$ cat config.mk
export PLATFORM = asap7
export DESIGN_NAME = prog_loader
export DESIGN_NICKNAME = d
export VERILOG_FILES = /design/src/rtl/prog_loader_pkg.sv /design/src/rtl/prog_loader_sync_edge_det.sv /design/src/rtl/prog_loader.sv
export SDC_FILE = /design/constraint.sdc
export NUM_CORES = 1
export LEC_CHECK = 0
export ABC_CLOCK_PERIOD_IN_PS = 732
export BUFFER_PORTS_ARGS = -buffer_cell BUFx2_ASAP7_75t_R
export CELL_PAD_IN_SITES_DETAIL_PLACEMENT = 0
export CELL_PAD_IN_SITES_GLOBAL_PLACEMENT = 1
export CORE_UTILIZATION = 51
export CORNER = TC
export CTS_CLUSTER_DIAMETER = 30
export DETAILED_ROUTE_END_ITERATION = 6
export PLACE_DENSITY_LB_ADDON = 0.15
export SYNTH_ARGS = -nofsm -noshare
export SYNTH_HDL_FRONTEND = slang
export SYNTH_SLANG_ARGS = --single-unit
$ cat constraint.sdc
# times in ps, capacitances in fF
create_clock -name clk -period 732 [get_ports clk]
set_clock_uncertainty 20 [all_clocks]
set_input_delay 0 -clock clk [delete_from_list [all_inputs] [get_ports clk]]
set_output_delay 0 -clock clk [all_outputs]
set_load 3 [all_outputs]
$ cat src/rtl/prog_loader_pkg.sv
// ---------------------------------------------------------------------------
// prog_loader_pkg
// Shared definitions for the program loader and the tiny CPU core:
//   - default memory geometry (depth / address width)
//   - loader state encoding
//   - status codes presented on the loader's status port
// ---------------------------------------------------------------------------
package prog_loader_pkg;

  localparam int LDR_MEM_DEPTH = 32;
  localparam int LDR_ADDR_W    = $clog2(LDR_MEM_DEPTH);

  typedef enum logic [2:0] {
    S_IDLE  = 3'd0,
    S_LEN   = 3'd1,
    S_DATA  = 3'd2,
    S_CHECK = 3'd3,
    S_READY = 3'd4,
    S_RUN   = 3'd5,
    S_ERROR = 3'd6
  } ldr_state_t;

  localparam logic [1:0] ST_IDLE    = 2'd0;
  localparam logic [1:0] ST_LOADING = 2'd1;
  localparam logic [1:0] ST_READY   = 2'd2;
  localparam logic [1:0] ST_ERROR   = 2'd3;

endpackage

$ cat src/rtl/prog_loader_sync_edge_det.sv
// ---------------------------------------------------------------------------
// sync_edge_det
// Two-flop synchroniser for an asynchronous pin, plus a one-cycle pulse on
// the synchronised rising edge.
// Ports:
//   clk    in   system clock
//   rst_n  in   asynchronous active-low reset (clears all flops)
//   din    in   asynchronous pin input
//   level  out  synchronised level (after two flops)
//   rise   out  high for one cycle when level goes 0 -> 1
// ---------------------------------------------------------------------------
module sync_edge_det (
  input  logic clk,
  input  logic rst_n,
  input  logic din,
  output logic level,
  output logic rise
);

  logic sync_p0, sync_p1, sync_p2;

  always_ff @(posedge clk or negedge rst_n) begin
    if (!rst_n) begin
      sync_p0 <= 1'b0;
      sync_p1 <= 1'b0;
      sync_p2 <= 1'b0;
    end else begin
      // metastability stage -> settled stage -> one-cycle history
      sync_p0 <= din;
      sync_p1 <= sync_p0;
      sync_p2 <= sync_p1;
    end
  end

  assign level = sync_p1;
  assign rise  = sync_p1 & ~sync_p2;

endmodule

$ cat src/rtl/prog_loader.sv
// ---------------------------------------------------------------------------
// prog_loader
// Fills the CPU's instruction/data memory from a slow pin-level byte
// interface before execution. A transfer is framed as
//   length byte L (1..MEM_DEPTH), L payload bytes, XOR checksum byte.
// Payload is written sequentially from address 0. The CPU is held in reset
// while loading and released only after a good checksum and load_mode low.
// Ports:
//   clk, rst_n          clock, asynchronous active-low reset
//   load_mode           async request to enter load mode (level)
//   load_strobe         async byte strobe, byte taken on its rising edge
//   load_data[7:0]      byte on pins, stable around the strobe
//   mem_we/addr/wdata   one-cycle memory write port
//   cpu_rst_n           low = CPU held at PC 0
//   status[1:0]         0 IDLE, 1 LOADING, 2 READY/RUN, 3 ERROR
//   byte_cnt            payload bytes written in the current load
// ---------------------------------------------------------------------------
module prog_loader
  import prog_loader_pkg::*;
#(
  parameter int MEM_DEPTH = LDR_MEM_DEPTH,
  parameter int ADDR_W    = LDR_ADDR_W
) (
  input  logic              clk,
  input  logic              rst_n,
  input  logic              load_mode,
  input  logic              load_strobe,
  input  logic [7:0]        load_data,
  output logic              mem_we,
  output logic [ADDR_W-1:0] mem_addr,
  output logic [7:0]        mem_wdata,
  output logic              cpu_rst_n,
  output logic [1:0]        status,
  output logic [ADDR_W:0]   byte_cnt
);

  localparam logic [7:0]      MAX_LEN = 8'(MEM_DEPTH);
  localparam logic [ADDR_W:0] CNT_ONE = (ADDR_W + 1)'(1);

  ldr_state_t      state;
  logic [ADDR_W:0] len;
  logic [7:0]      csum;
  logic [ADDR_W:0] cnt_next;

  logic mode, mode_rise_unused;
  logic strb_evt, strb_level_unused;

  // Mode is only ever looked at as a level; the strobe only as an edge.
  sync_edge_det u_sync_mode (
    .clk   (clk),
    .rst_n (rst_n),
    .din   (load_mode),
    .level (mode),
    .rise  (mode_rise_unused)
  );

  sync_edge_det u_sync_strobe (
    .clk   (clk),
    .rst_n (rst_n),
    .din   (load_strobe),
    .level (strb_level_unused),
    .rise  (strb_evt)
  );

  assign cnt_next = byte_cnt + CNT_ONE;

  // load_data is sampled only on a synchronised strobe event, by which time
  // the pins have been stable for at least two clocks. len, csum and
  // mem_wdata act as the holding registers for the captured byte.
  always_ff @(posedge clk or negedge rst_n) begin
    if (!rst_n) begin
      state     <= S_IDLE;
      mem_we    <= 1'b0;
      mem_addr  <= '0;
      mem_wdata <= '0;
      cpu_rst_n <= 1'b0;
      status    <= ST_IDLE;
      byte_cnt  <= '0;
      csum      <= '0;
      len       <= '0;
    end else begin
      mem_we <= 1'b0;
      case (state)
        S_IDLE: begin
          cpu_rst_n <= 1'b0;
          status    <= ST_IDLE;
          if (mode) begin
            state  <= S_LEN;
            status <= ST_LOADING;
          end
        end
        S_LEN: begin
          if (!mode) begin
            state  <= S_ERROR;
            status <= ST_ERROR;
          end else if (strb_evt) begin
            if (load_data == 8'd0 || load_data > MAX_LEN) begin
              state  <= S_ERROR;
              status <= ST_ERROR;
            end else begin
              len      <= load_data[ADDR_W:0];
              byte_cnt <= '0;
              csum     <= '0;
              state    <= S_DATA;
            end
          end
        end
        S_DATA: begin
          if (!mode) begin
            state  <= S_ERROR;
            status <= ST_ERROR;
          end else if (strb_evt) begin
            mem_we    <= 1'b1;
            mem_addr  <= byte_cnt[ADDR_W-1:0];
            mem_wdata <= load_data;
            byte_cnt  <= cnt_next;
            csum      <= csum ^ load_data;
            // L <= MEM_DEPTH, so the last address written is L-1: no wrap.
            if (cnt_next == len) state <= S_CHECK;
          end
        end
        S_CHECK: begin
          if (!mode) begin
            state  <= S_ERROR;
            status <= ST_ERROR;
          end else if (strb_evt) begin
            if (load_data == csum) begin
              state  <= S_READY;
              status <= ST_READY;
            end else begin
              state  <= S_ERROR;
              status <= ST_ERROR;
            end
          end
        end
        S_READY: begin
          if (!mode) begin
            state     <= S_RUN;
            cpu_rst_n <= 1'b1;
          end
        end
        S_RUN: begin
          if (mode) begin
            state     <= S_LEN;
            cpu_rst_n <= 1'b0;
            status    <= ST_LOADING;
          end
        end
        S_ERROR: begin
          cpu_rst_n <= 1'b0;
          if (!mode) begin
            state  <= S_IDLE;
            status <= ST_IDLE;
          end
        end
        default: begin
          state     <= S_IDLE;
          status    <= ST_IDLE;
          cpu_rst_n <= 1'b0;
        end
      endcase
    end
  end

endmodule

# Word level (Yosys, flattened, before mapping)
# Cells that the tools add are included.
# classes
n_eq_ne	23
add_sub_neg	1
muxes	42
order_cmp	1
bitwise_logic	6
reduce_logical	12
# ops
cell	n
$mux W8	5
$mux W3	11
$mux W6	5
$mux W2	9
$pmux W3 S6	1
$pmux W8 S2	1
$ne A3 B3 Y1 const B	5
$pmux W2 S7	1
$reduce_and A7 Y1	2
$ne A2 B2 Y1 const B	6
$pmux W6 S2	1
$eq A3 B3 Y1 const B	3
$eq A8 B8 Y1	1
$gt A8 B6 Y1 const B	1
$logic_not A8 Y1	1
$ne A2 B1 Y1 const B	4
$xor A8 B8 Y8	1
$mux W1	7
$add A6 B1 Y6 const B	1
$eq A3 B2 Y1 const B	2
$eq A6 B6 Y1	1
$reduce_and A3 Y1	2
$reduce_and A6 Y1	1
$not A1 Y1	4
other kinds (9)	9
# totals
out_inout_bits	23
word_cells	99
input_bits	12
reg_bits	45

# Longest topological paths before layout
# Gate-level depths: netlist (run 1).
# depth
word_depth	6
mapped_depth	8
mapped_depth_nobuf	7

# By module
# A second synthesis (run 1) with hierarchy kept.
# unflattened
hier_cells	260
area_unflattened_um2	37.485
# by_module_without_submodules
mod	seq_area_each_um2	cells_each	area_each_um2	n_inst
prog_loader	15.163	246	34.569	1
sync_edge_det	1.137	7	1.458	2

# Worst setup path after synthesis (run 1)
# Ideal clock, no wire load.
# synth_timing
kind	reg-to-reg
startpoint	register byte_cnt[0]
endpoint	register state[2]
required_ps	692.9
arrival_ps	275.9
stages_incl_launch_ff	8
path_buffers	1
setup_ps	19.1
period_less_slack_ps	315.0
setup_slack_ps	417.0
path_cell_list	DFFASRHQNx1 BUFx2 OR4x1 XNOR2x2 AND4x1 AND4x1 OA211x2 AO21x1
# synth_via
elab_chain_cells	4
# synth_lines
element	line	rtl
start, declared	prog_loader.sv:34	output logic [ADDR_W:0] byte_cnt
start signal, assigned	prog_loader.sv:116	byte_cnt <= cnt_next;
$add A6 B1 Y6	prog_loader.sv:65	assign cnt_next = byte_cnt + CNT_ONE;
$eq A6 B6 Y1	prog_loader.sv:119	if (cnt_next == len) state <= S_CHECK;
$ne A3 B3 Y1 (no source line)	--	
$reduce_and A7 Y1 (no source line)	--	
end signal, assigned	prog_loader.sv:72	state <= S_IDLE;
end signal, assigned	prog_loader.sv:119	
end signal, assigned	prog_loader.sv:124	state <= S_ERROR;
end, declared	prog_loader.sv:40	ldr_state_t state;
# Every way passes these cells.
# A chain may end at the register's enable or synchronous reset.

# Worst setup path in the final report (run 1)
# layout_timing
startpoint	register state[0]
endpoint	register csum[7]
# layout_via
elab_chain_cells	3
word_cells_on_any_way	10
cone_classes	eq/ne (7); mux (1); reduce/logical (2)
# layout_lines
element	line	rtl
start signal, assigned	prog_loader.sv:72	
start signal, assigned	prog_loader.sv:88	state <= S_LEN;
start signal, assigned	prog_loader.sv:94	state <= S_ERROR;
$eq A3 B1 Y1 or $eq A3 B2 Y1 (tied branches)	prog_loader.sv:83	case (state)
$ne A2 B1 Y1 (no source line), or another cell as far along	--	
$reduce_and A6 Y1 (no source line)	--	
end signal, assigned	prog_loader.sv:117	csum <= csum ^ load_data;
end, declared	prog_loader.sv:42	logic [7:0] csum;
# Several ways; a longest one is shown, not always the timed one.

==> out/summary.txt, run 1 <==
Status: finished clean
Post-Synthesis Cell Area: 36.26 um^2
Residual DRC: 0
Simple-gate share of the synthesized area: 15.04%
Cell count after synthesis: 247
Fmax: 1.924 GHz
Final HPWL from detailed placement: 438.6 um
Critical path capture point type: register
Max-slew violation count: 0
Final antenna-violating net count: 0
Worst-Margin Slew: 265.4 ps
Final Wtd Congestion: 0.5494
Final-report setup violation count: 0
Total number of H-tree levels: 2
Reg2Reg Capture Point: csum[7]
Aggregate routed wire length: 651 um
Area of the core: 67.80 um^2
Port-buffer cells: 34
Worst relative slew slack: 17.07%
Yosys warnings: 1
Cell count of the worst reg-to-reg path: 7
Worst-path maximum fanout: 29
Instance area at placement: 41.31 um^2
I/O pin count: 35
Maximum capacitance violations: 0
Number of cells in the finished layout apart from fillers: 430
Effective utilization at floorplan: 53.48%
Clock sink total: 45
Average instance area after synthesis: 0.1468 um^2
Iteration-0 DRC Markers: 46
Sequential cell area fraction in the yosys report: 47.04%
Critical path destination: csum[7]
Global-route congestion overflow total: 0
Worst IR Drop VDD: 0.001435 V
CTS tree: built
Number of buffers on the longest clock path: 2
Clock latency of the later-clocked register in the worst-skew pair: 58 ps
Global-route wire length before repair: 1084 um
Leakage power: 31.37 nW
Post-layout minimum cycle time: 519.7 ps
Cts bufs inserted: 5
Xor and xnor fraction of the mapped netlist area: 8.886%
Share of async-settable or async-resettable flops after synthesis: 100.0%
Minimum setup slack after placement: 224.9 ps
Clk root buf: BUFx2
Global router's overall resource usage: 7.644%
Die Y-Extent: 10.43 um
Detailed-route via count: 2618
First drt pass iteration count: 4
Placed Cells incl. Taps: 374
Primary FF master, synth: DFFASRHQNx1
Average vias per placed instance: 6.088
Horizontal die dimension: 10.43 um
Floorplan row count: 30
Compound-Gate Fraction of Synth Area: 20.55%
Class of the worst hold path: input pin to async pin
Count of distinct cell types in the synthesized netlist: 31
Largest net degree at the start of global routing: 46
Startpoint type of the worst setup path: register
Worst setup path startpoint: state[0]
Adder-cell share of the synthesized area: 0.3619%
Arrival @ worst endpoint: 548 ps
Share of cells above drive strength 1: 40.54%
Via count of the first global-routing pass: 2392
Number of synthesized register bits: 45
Share of the cycle needed by the critical path after routing: 71.00%
Main combinational cell family by area after synthesis: compound AO/OA/AOI/OAI gates
Final WS setup: 212.3 ps
RSZ-0062 raised after global routing: no
Aggregate negative setup slack: 0 ps
Power Dens Cells: 7144 mW/mm^2
R2R Path Start: state[0]
Average detailed-routed wire length per instance: 1.514 um
Kind of critical path: register to register
Required time of the critical path: 760 ps
Final cell area excluding filler cells: 45.43 um^2
Floorplan die area: 108.8 um^2
R2r setup slk: 212 ps
Synthesis-to-finish area growth: 25.29%
Clock slew at the register clock pins of the worst setup and hold paths: 45 ps
Number of inserted diodes: 0
Net count of the finished layout: 381
Final Hold Fails: 0
Final Hold Slack: 0.6509 ps
Number of setup buffers added after CTS: 0
[kinds of logic after synthesis]
group | count (synthesis)
compound gates | 68
simple gates | 60
buf+inv | 52
flops | 45
xor+xnor | 20
fa+ha+maj | 1
other cells | 1
[final cells by class]
type / count / area [um^2]
fillers: 391 / 22.37
inverters: 41 / 1.793
flip-flops and latches: 45 / 17.06
multi-input cells: 149 / 16.26
well taps: 60 / 1.750
clock inverters: 3 / 0.2624
repair buffers: 82 / 5.978
tie cells: 45 / 1.968
clock buffers: 5 / 0.3645
[cell usage after synthesis (3+ instances only)]
master	number	area share, %
DFFASRHQNx1	45	47
INVx1	41	4.9
NAND2x1	24	5.8
XNOR2x2	17	7.5
OA21x2	16	4.5
AO21x1	12	2.9
AOI21x1	12	3.9
OA211x2	12	3.9
OAI21x1	9	2.9
AND2x2	7	1.7
OR3x1	7	1.7
BUFx2	6	1.2
AND3x1	5	1.2
NOR2x1	4	0.97
AO22x1	3	1.1
OR2x2	3	0.72
OR4x1	3	0.84
OR5x1	3	0.97
[placed cells by master, fill, tap and decap left out, types with 4 or more instances in the layout]
cell type and n:
OA21x2 16, AOI21x1 12, OA211x2 12, NOR2x1 4
DFFASRHQNx1 45, TIEHIx1 45, OAI21x1 9, OR3x1 7
BUFx2 87, XNOR2x2 17, AO21x1 12, AND2x2 7
AND3x1 5, INVx1 41, NAND2x1 24
[worst min-delay path by stage]
stage	start	endpoint	slack, ps	depth (start not counted)
4_1_cts	load_data[3]	csum[3]	0.7	6
6_report	rst_n	status[1]	0.7	4
5_1_grt	load_data[3]	mem_wdata[3]	2	6
2_1_floorplan	rst_n	byte_cnt[0]	-41	0
3_5_place_dp	load_strobe	u_sync_strobe.sync_p0	-15	1
3_3_place_gp	load_strobe	u_sync_strobe.sync_p0	-15	1
[critical path, stage by stage (launching register included)]
cell	delay, ps
DFFASRHQNx1	103
INVx1	42
OR5x1	104
INVx1	141
NAND2x1	19
BUFx2	32
AOI21x1	12
BUFx2	19
[layer usage]
metal / track usage [%] / vias to the layer above / wire, um
M1: - / 1009 / -
M5: 2.421 / 0 / 18
M3: 14.43 / 148 / 306
M7: 0 / - / 0
M2: 18.20 / 1441 / 261
M6: 0 / 0 / 0
M4: 2.513 / 20 / 64
[per-stage QoR]
| stage | util, % | power, W |
|---|---|---|
| 5_1_grt | 67.01 | 0.0003370 |
| 2_1_floorplan | - | 0.0002584 |
| 4_1_cts | 67.01 | 0.0003257 |
| 6_report | 67.01 | 0.0003246 |
| 3_5_place_dp | 60.92 | 0.0002863 |
| 3_3_place_gp | 60.92 | 0.0002854 |
[power by group]
part / switching, W / total [W] / internal, W / leakage [nW]
clock network: 0.0000256 / 0.0000348 / 0.00000919 / 0.648
registers: 0.0000297 / 0.000135 / 0.000105 / 7.92
logic: 0.0000721 / 0.000155 / 0.0000831 / 22.8
[registers in the layout, summed over array words and instances (netlist names), 2 cells and up]
| signal | count |
|---|---|
| mem_wdata | 8 |
| len | 6 |
| csum | 8 |
| state | 3 |
| status | 2 |
| byte_cnt | 6 |
| mem_addr | 5 |
[timing repair]
| action | 4_1_cts | 5_1_grt |
|---|---|---|
| gates resized for setup | 0 | 0 |
| hold endpoints to repair | 71 | 0 |
| hold buffers | 48 | 0 |
Note: power is estimated with default switching activity, not from simulation.
==> run 2, diff against run 1 <==
- ABC_CLOCK_PERIOD_IN_PS: 732 -> 430
- CORE_UTILIZATION: 51 -> 43
- clock period: 732 -> 430 ps (I/O delays scaled with it)
==> run 2 against run 1 <==
  * Sequential cell count stayed put
  * Die area is 15% higher
  * Non-clock buffer count is 3 higher
  * Clock-buffer cell count is 2 higher
  * Final cell count is 2.1% higher
  * Total power is 75% higher
  * Worst hold slack better by 2.4 ps
  * Register-to-register slack worse by 130 ps
  * First-iteration DRC count is 26% higher
  * Combinational power is 77% higher
  * Global-route usage is 0.47 points lower
  * Highest routed layer unchanged
==> out/summary.txt, run 2 (synthesized netlist as in run 1, its figures left out) <==
RSZ-0062 raised after global routing: no
Average detailed-routed wire length per instance: 1.608 um
Worst-Margin Slew: 201.2 ps
Registers with the highest flip-flop counts: csum: 8 flops, mem_wdata: 8 flops
Status: finished clean
Via count of the first global-routing pass: 2554
Final Hold Fails: 0
Kind of critical path: register to register
Share of the cycle needed by the critical path after routing: 81.98%
Number of cells in the finished layout apart from fillers: 439
Aggregate routed wire length: 706 um
Final WS setup: 77.48 ps
Clk root buf: BUFx2
Power Dens Cells: 12340 mW/mm^2
Aggregate negative setup slack: 0 ps
Synthesis-to-finish area growth: 27.10%
CTS tree: built
Global-route congestion overflow total: 0
Clock slew at the register clock pins of the worst setup and hold paths: 43 ps
Global router's overall resource usage: 7.169%
Commonest cells after routing, fill and taps aside: BUFx2 (86), DFFASRHQNx1 (45), TIEHIx1 (45), INVx1 (41), NAND2x1 (24)
Cell count of the worst reg-to-reg path: 6
Final-report setup violation count: 0
Clock sink total: 45
Detailed-route via count: 2650
Hold path cells: 6
Floorplan die area: 125.0 um^2
Number of inserted diodes: 0
Clock latency of the later-clocked register in the worst-skew pair: 57 ps
Core utilization of the finished layout: 56.68%
Number of buffers on the longest clock path: 2
Startpoint type of the worst setup path: register
Leading cell type in the layout, fill and taps excluded: BUFx2
Die Y-Extent: 11.18 um
Horizontal die dimension: 11.18 um
Maximum capacitance violations: 0
Required time of the critical path: 452 ps
I/O pin count: 35
Total number of H-tree levels: 2
Final Wtd Congestion: 0.5297
Worst IR Drop VDD: 0.002642 V
Floorplan row count: 33
Iteration-0 DRC Markers: 58
Critical path capture point type: register
Max-slew violation count: 0
Worst-path maximum fanout: 13
Post-CTS resize count: 0
Arrival @ worst endpoint: 375 ps
Fmax: 2.837 GHz
Final antenna-violating net count: 0
Placed Cells incl. Taps: 384
Largest net degree at the start of global routing: 46
Final Hold Slack: 3.036 ps
Minimum setup slack after placement: 95.01 ps
Leakage power: 32.26 nW
Port-buffer cells: 34
Number of setup buffers added after CTS: 0
First drt pass iteration count: 4
Area of the core: 81.31 um^2
Average vias per placed instance: 6.036
Residual DRC: 0
Effective utilization at floorplan: 44.59%
Global-route wire length before repair: 1158 um
# hold bufs at CTS: 47
Cts bufs inserted: 5
Net count of the finished layout: 384
Post-layout minimum cycle time: 352.5 ps
Share of cells above drive strength 1: 41.02%
Final HPWL from detailed placement: 467.4 um
Class of the worst hold path: input pin to register
Worst relative slew slack: 37.14%
## run 2: cell types whose count changed in the layout (fill, tap and decap cells not counted), sizes merged
| cell | delta |
|---|---|
| BUF | +5 |
| INV | -2 |
## run 2: metrics by stage
stage               instance area [um^2]  total power [W]
floorplan                          38.19        0.0004399
global placement                   41.83        0.0004895
detailed placement                 41.83        0.0004913
CTS                                46.09        0.0005710
global route                       46.09        0.0005913
finish                             46.09        0.0005687
## run 2: cell type report
type / instances / area (um^2)
clock buffer: 7 / 0.7144
sequential: 45 / 17.06
inverter: 41 / 1.793
clock inverter: 1 / 0.1166
multi-input combinational: 149 / 16.26
tap: 66 / 1.925
tie: 45 / 1.968
fill: 473 / 35.23
timing repair buffer: 85 / 6.255
## run 2: power by group
group	switching (W)	leakage (nW)	total, W	internal [W]
sequential	0.0000439	7.92	0.000223	0.000179
clock	0.0000424	0.972	0.0000715	0.0000292
combinational	0.000131	23.4	0.000275	0.000144
## run 2: worst max-delay path, stage by stage (launching register included)
cell and delay, ps:
DFFASRHQNx1 110, NAND2x1 28, OR5x1 56, OR3x2 59
NAND2x1 19, OA21x2 23, BUFx2 17
## run 2: routing by layer
layer,wire length (um),GRT usage [%],up-vias
M3,358,15.14,155
M7,0,0,-
M2,262,15.91,1457
M1,-,-,1016
M5,17,1.686,0
M4,68,2.078,22
M6,0,0,0
## run 2: worst paths after layout
kind / from / slack, ps / to
worst max-delay path: state[1] / 77 / len[4]
worst min-delay path: load_data[3] / 3 / csum[3]
worst max register to register: state[1] / 77 / len[4]
worst min register to register: u_sync_strobe.sync_p0 / 25 / u_sync_strobe.level
max in group asynchronous: rst_n / 342 / mem_wdata[5]
min in group asynchronous: rst_n / 5 / byte_cnt[2]
==> run 3, diff against run 2 <==
- ABC_CLOCK_PERIOD_IN_PS: 430 -> 320
- clock period: 430 -> 320 ps (I/O delays scaled with it)
==> run 3 against run 2 <==
  * Via count grew 1.4%
  * Largest power group unchanged
  * Final cell count increased by 3.9%
  * Die area is the same
  * Clock power is 8.8% higher
  * Maximum frequency grew 10%
  * Setup slack lost 77 ps
  * Global-route usage fell by 0.065 points
==> out/summary.txt, run 3 (synthesized netlist as in run 1, its figures left out) <==
Status: finished clean
Leakage power: 34.80 nW
Via count of the first global-routing pass: 2575
Post-layout minimum cycle time: 319.7 ps
Iteration-0 DRC Markers: 46
Placed Cells incl. Taps: 395
Fmax: 3.128 GHz
Sum of M4 wire segment lengths after detailed routing: 46 um
Worst-path maximum fanout: 5
Floorplan row count: 33
Global router's overall resource usage: 7.104%
Port-buffer cells: 34
Worst Hold Launch: load_data[4]
Horizontal die dimension: 11.18 um
Required time of the critical path: 339 ps
Filler Cells Inserted: 476
Final Hold Fails: 0
Synthesis-to-finish area growth: 30.96%
Registers with the highest flip-flop counts: csum: 8 flops, mem_wdata: 8 flops
Number of inserted diodes: 0
I/O pin count: 35
Delay contributed by the slowest stage of the critical path: 83 ps
Area used by multi-input combinational logic: 16.29 um^2
Internal power of the cells: 0.0004721 W
Average detailed-routed wire length per instance: 1.515 um
Final Wtd Congestion: 0.5426
Startpoint type of the worst setup path: register
Reg2Reg Capture Point: state[2]
Switching power of the nets: 0.0002917 W
Effective utilization at floorplan: 44.59%
Cell count of the worst reg-to-reg path: 6
Critical path capture point type: register
Switching power share of the total: 38.18%
Cts bufs inserted: 5
Overall power of the completed layout: 0.0007638 W
Clock group share of total power: 10.2%
Share of the cycle needed by the critical path after routing: 99.91%
Area of the core: 81.31 um^2
Register area: 17.06 um^2
Worst relative slew slack: 37.99%
CTS tree: built
Share of cells above drive strength 1: 44.36%
Leading cell type in the layout, fill and taps excluded: BUFx2
Class of the worst hold path: input pin to register
R2r setup slk: 0.3 ps
Die Y-Extent: 11.18 um
Worst IR Drop VDD: 0.003747 V
Power Dens Cells: 16080 mW/mm^2
Hold path cells: 6
Maximum capacitance violations: 0
Average vias per placed instance: 5.890
Clk root buf: BUFx2
RSZ-0062 raised after global routing: yes
Clock sink total: 45
Clock latency of the later-clocked register in the worst-skew pair: 57 ps
Detailed-route via count: 2686
R2R Path Start: byte_cnt[2]
Critical Path Slowest Stage Cell: DFFASRHQNx1
Final HPWL from detailed placement: 475.3 um
Worst-Margin Slew: 198.4 ps
Critical path cell sequence: OR4x1 -> XNOR2x2 -> AND4x1 -> AND4x2 -> OA211x2 -> AO21x1
Number of cells in the finished layout apart from fillers: 456
Total number of H-tree levels: 2
Final antenna-violating net count: 0
Comb pwr share: 51.5%
Aggregate routed wire length: 691 um
Clock slew at the register clock pins of the worst setup and hold paths: 43 ps
Max-slew violation count: 0
End point of the worst hold path: csum[4]
Amount of wire on M3 after detailed routing: 343 um
Kind of critical path: register to register
Residual DRC: 0
Global-route wire length before repair: 1147 um
Global-route congestion overflow total: 0
Floorplan die area: 125.0 um^2
Sequential share of power: 38.3%
Final Hold Slack: 2.362 ps
Number of buffers on the longest clock path: 2
First drt pass iteration count: 4
Final-report setup violation count: 0
Commonest cells after routing, fill and taps aside: BUFx2 (85), DFFASRHQNx1 (45), TIEHIx1 (45), INVx1 (40), NAND2x1 (24)
Largest net degree at the start of global routing: 46
Arrival @ worst endpoint: 339 ps
M2 wire length: 281 um
Net count of the finished layout: 401
==> run 3: layout make-up <==
| class | instances | share of cell area (%) |
|---|---|---|
| Clock buffer | 7 | 1.075 |
| Clock inverter | 1 | 0.1842 |
| Inverter | 41 | 3.807 |
| Multi-Input combinational cell | 149 | 34.30 |
| Sequential cell | 45 | 35.92 |
| Tap cell | 66 | 4.053 |
| Tie cell | 45 | 4.145 |
| Timing Repair Buffer | 102 | 16.52 |
==> run 3: power by group through the flow <==
stage,sequential [W],clock [W],combinational (W)
after CTS,0.000293,0.0000791,0.000392
after detailed placement,0.000300,0,0.000372
after global routing,0.000297,0.0000828,0.000414
final,0.000292,0.0000778,0.000394
after global placement,0.000300,0,0.000371
after floorplan,0.000289,0,0.000302
==> run 3: how the worst max path moves through the flow <==
stage	from	end	slack (ps)
after floorplan	byte_cnt[0]	state[2]	5
after detailed placement	state[0]	byte_cnt[2]	2
after global placement	byte_cnt[1]	state[2]	2
after CTS	byte_cnt[2]	state[2]	0.3
final	byte_cnt[2]	state[2]	0.3
after global routing	byte_cnt[2]	state[2]	-6
==> run 3: routing by layer <==
metal / vias to the layer above / GRT usage, % / part of all wire (%)
M7: - / 0 / 0
M6: 0 / 0 / 0
M5: 0 / 1.989 / 2.9
M4: 22 / 2.273 / 6.7
M3: 94 / 14.44 / 50
M2: 1520 / 15.95 / 41
M1: 1050 / - / -
==> run 3: through the flow <==
step | TNS, ps | area, um^2 | worst slack, ps | util [%]
after floorplan | 0 | 38.19 | 4.954 | -
after global placement | 0 | 42.85 | 2.493 | 52.70
after detailed placement | 0 | 42.85 | 1.926 | 52.70
after CTS | 0 | 46.93 | 0.3012 | 57.72
after global routing | -6.217 | 47.49 | -6.217 | 58.40
final | 0 | 47.49 | 0.2997 | 58.40
==> run 3: timing repair <==
item	CTS	global route
pin swaps	2	2
setup buffers	3	6
hold endpoints to repair	71	0
endpoints found under the setup margin	4	7
hold buffers	44	0
gates resized for setup	1	2
==> run 3: critical path, delay by kind of cell (launching register included) <==
family,cells,cell delay (ps)
and+or+nand+nor,3,122
xor gates and xnor gates,1,33
AOI/OAI and AO/OA,2,45
DFF,1,83
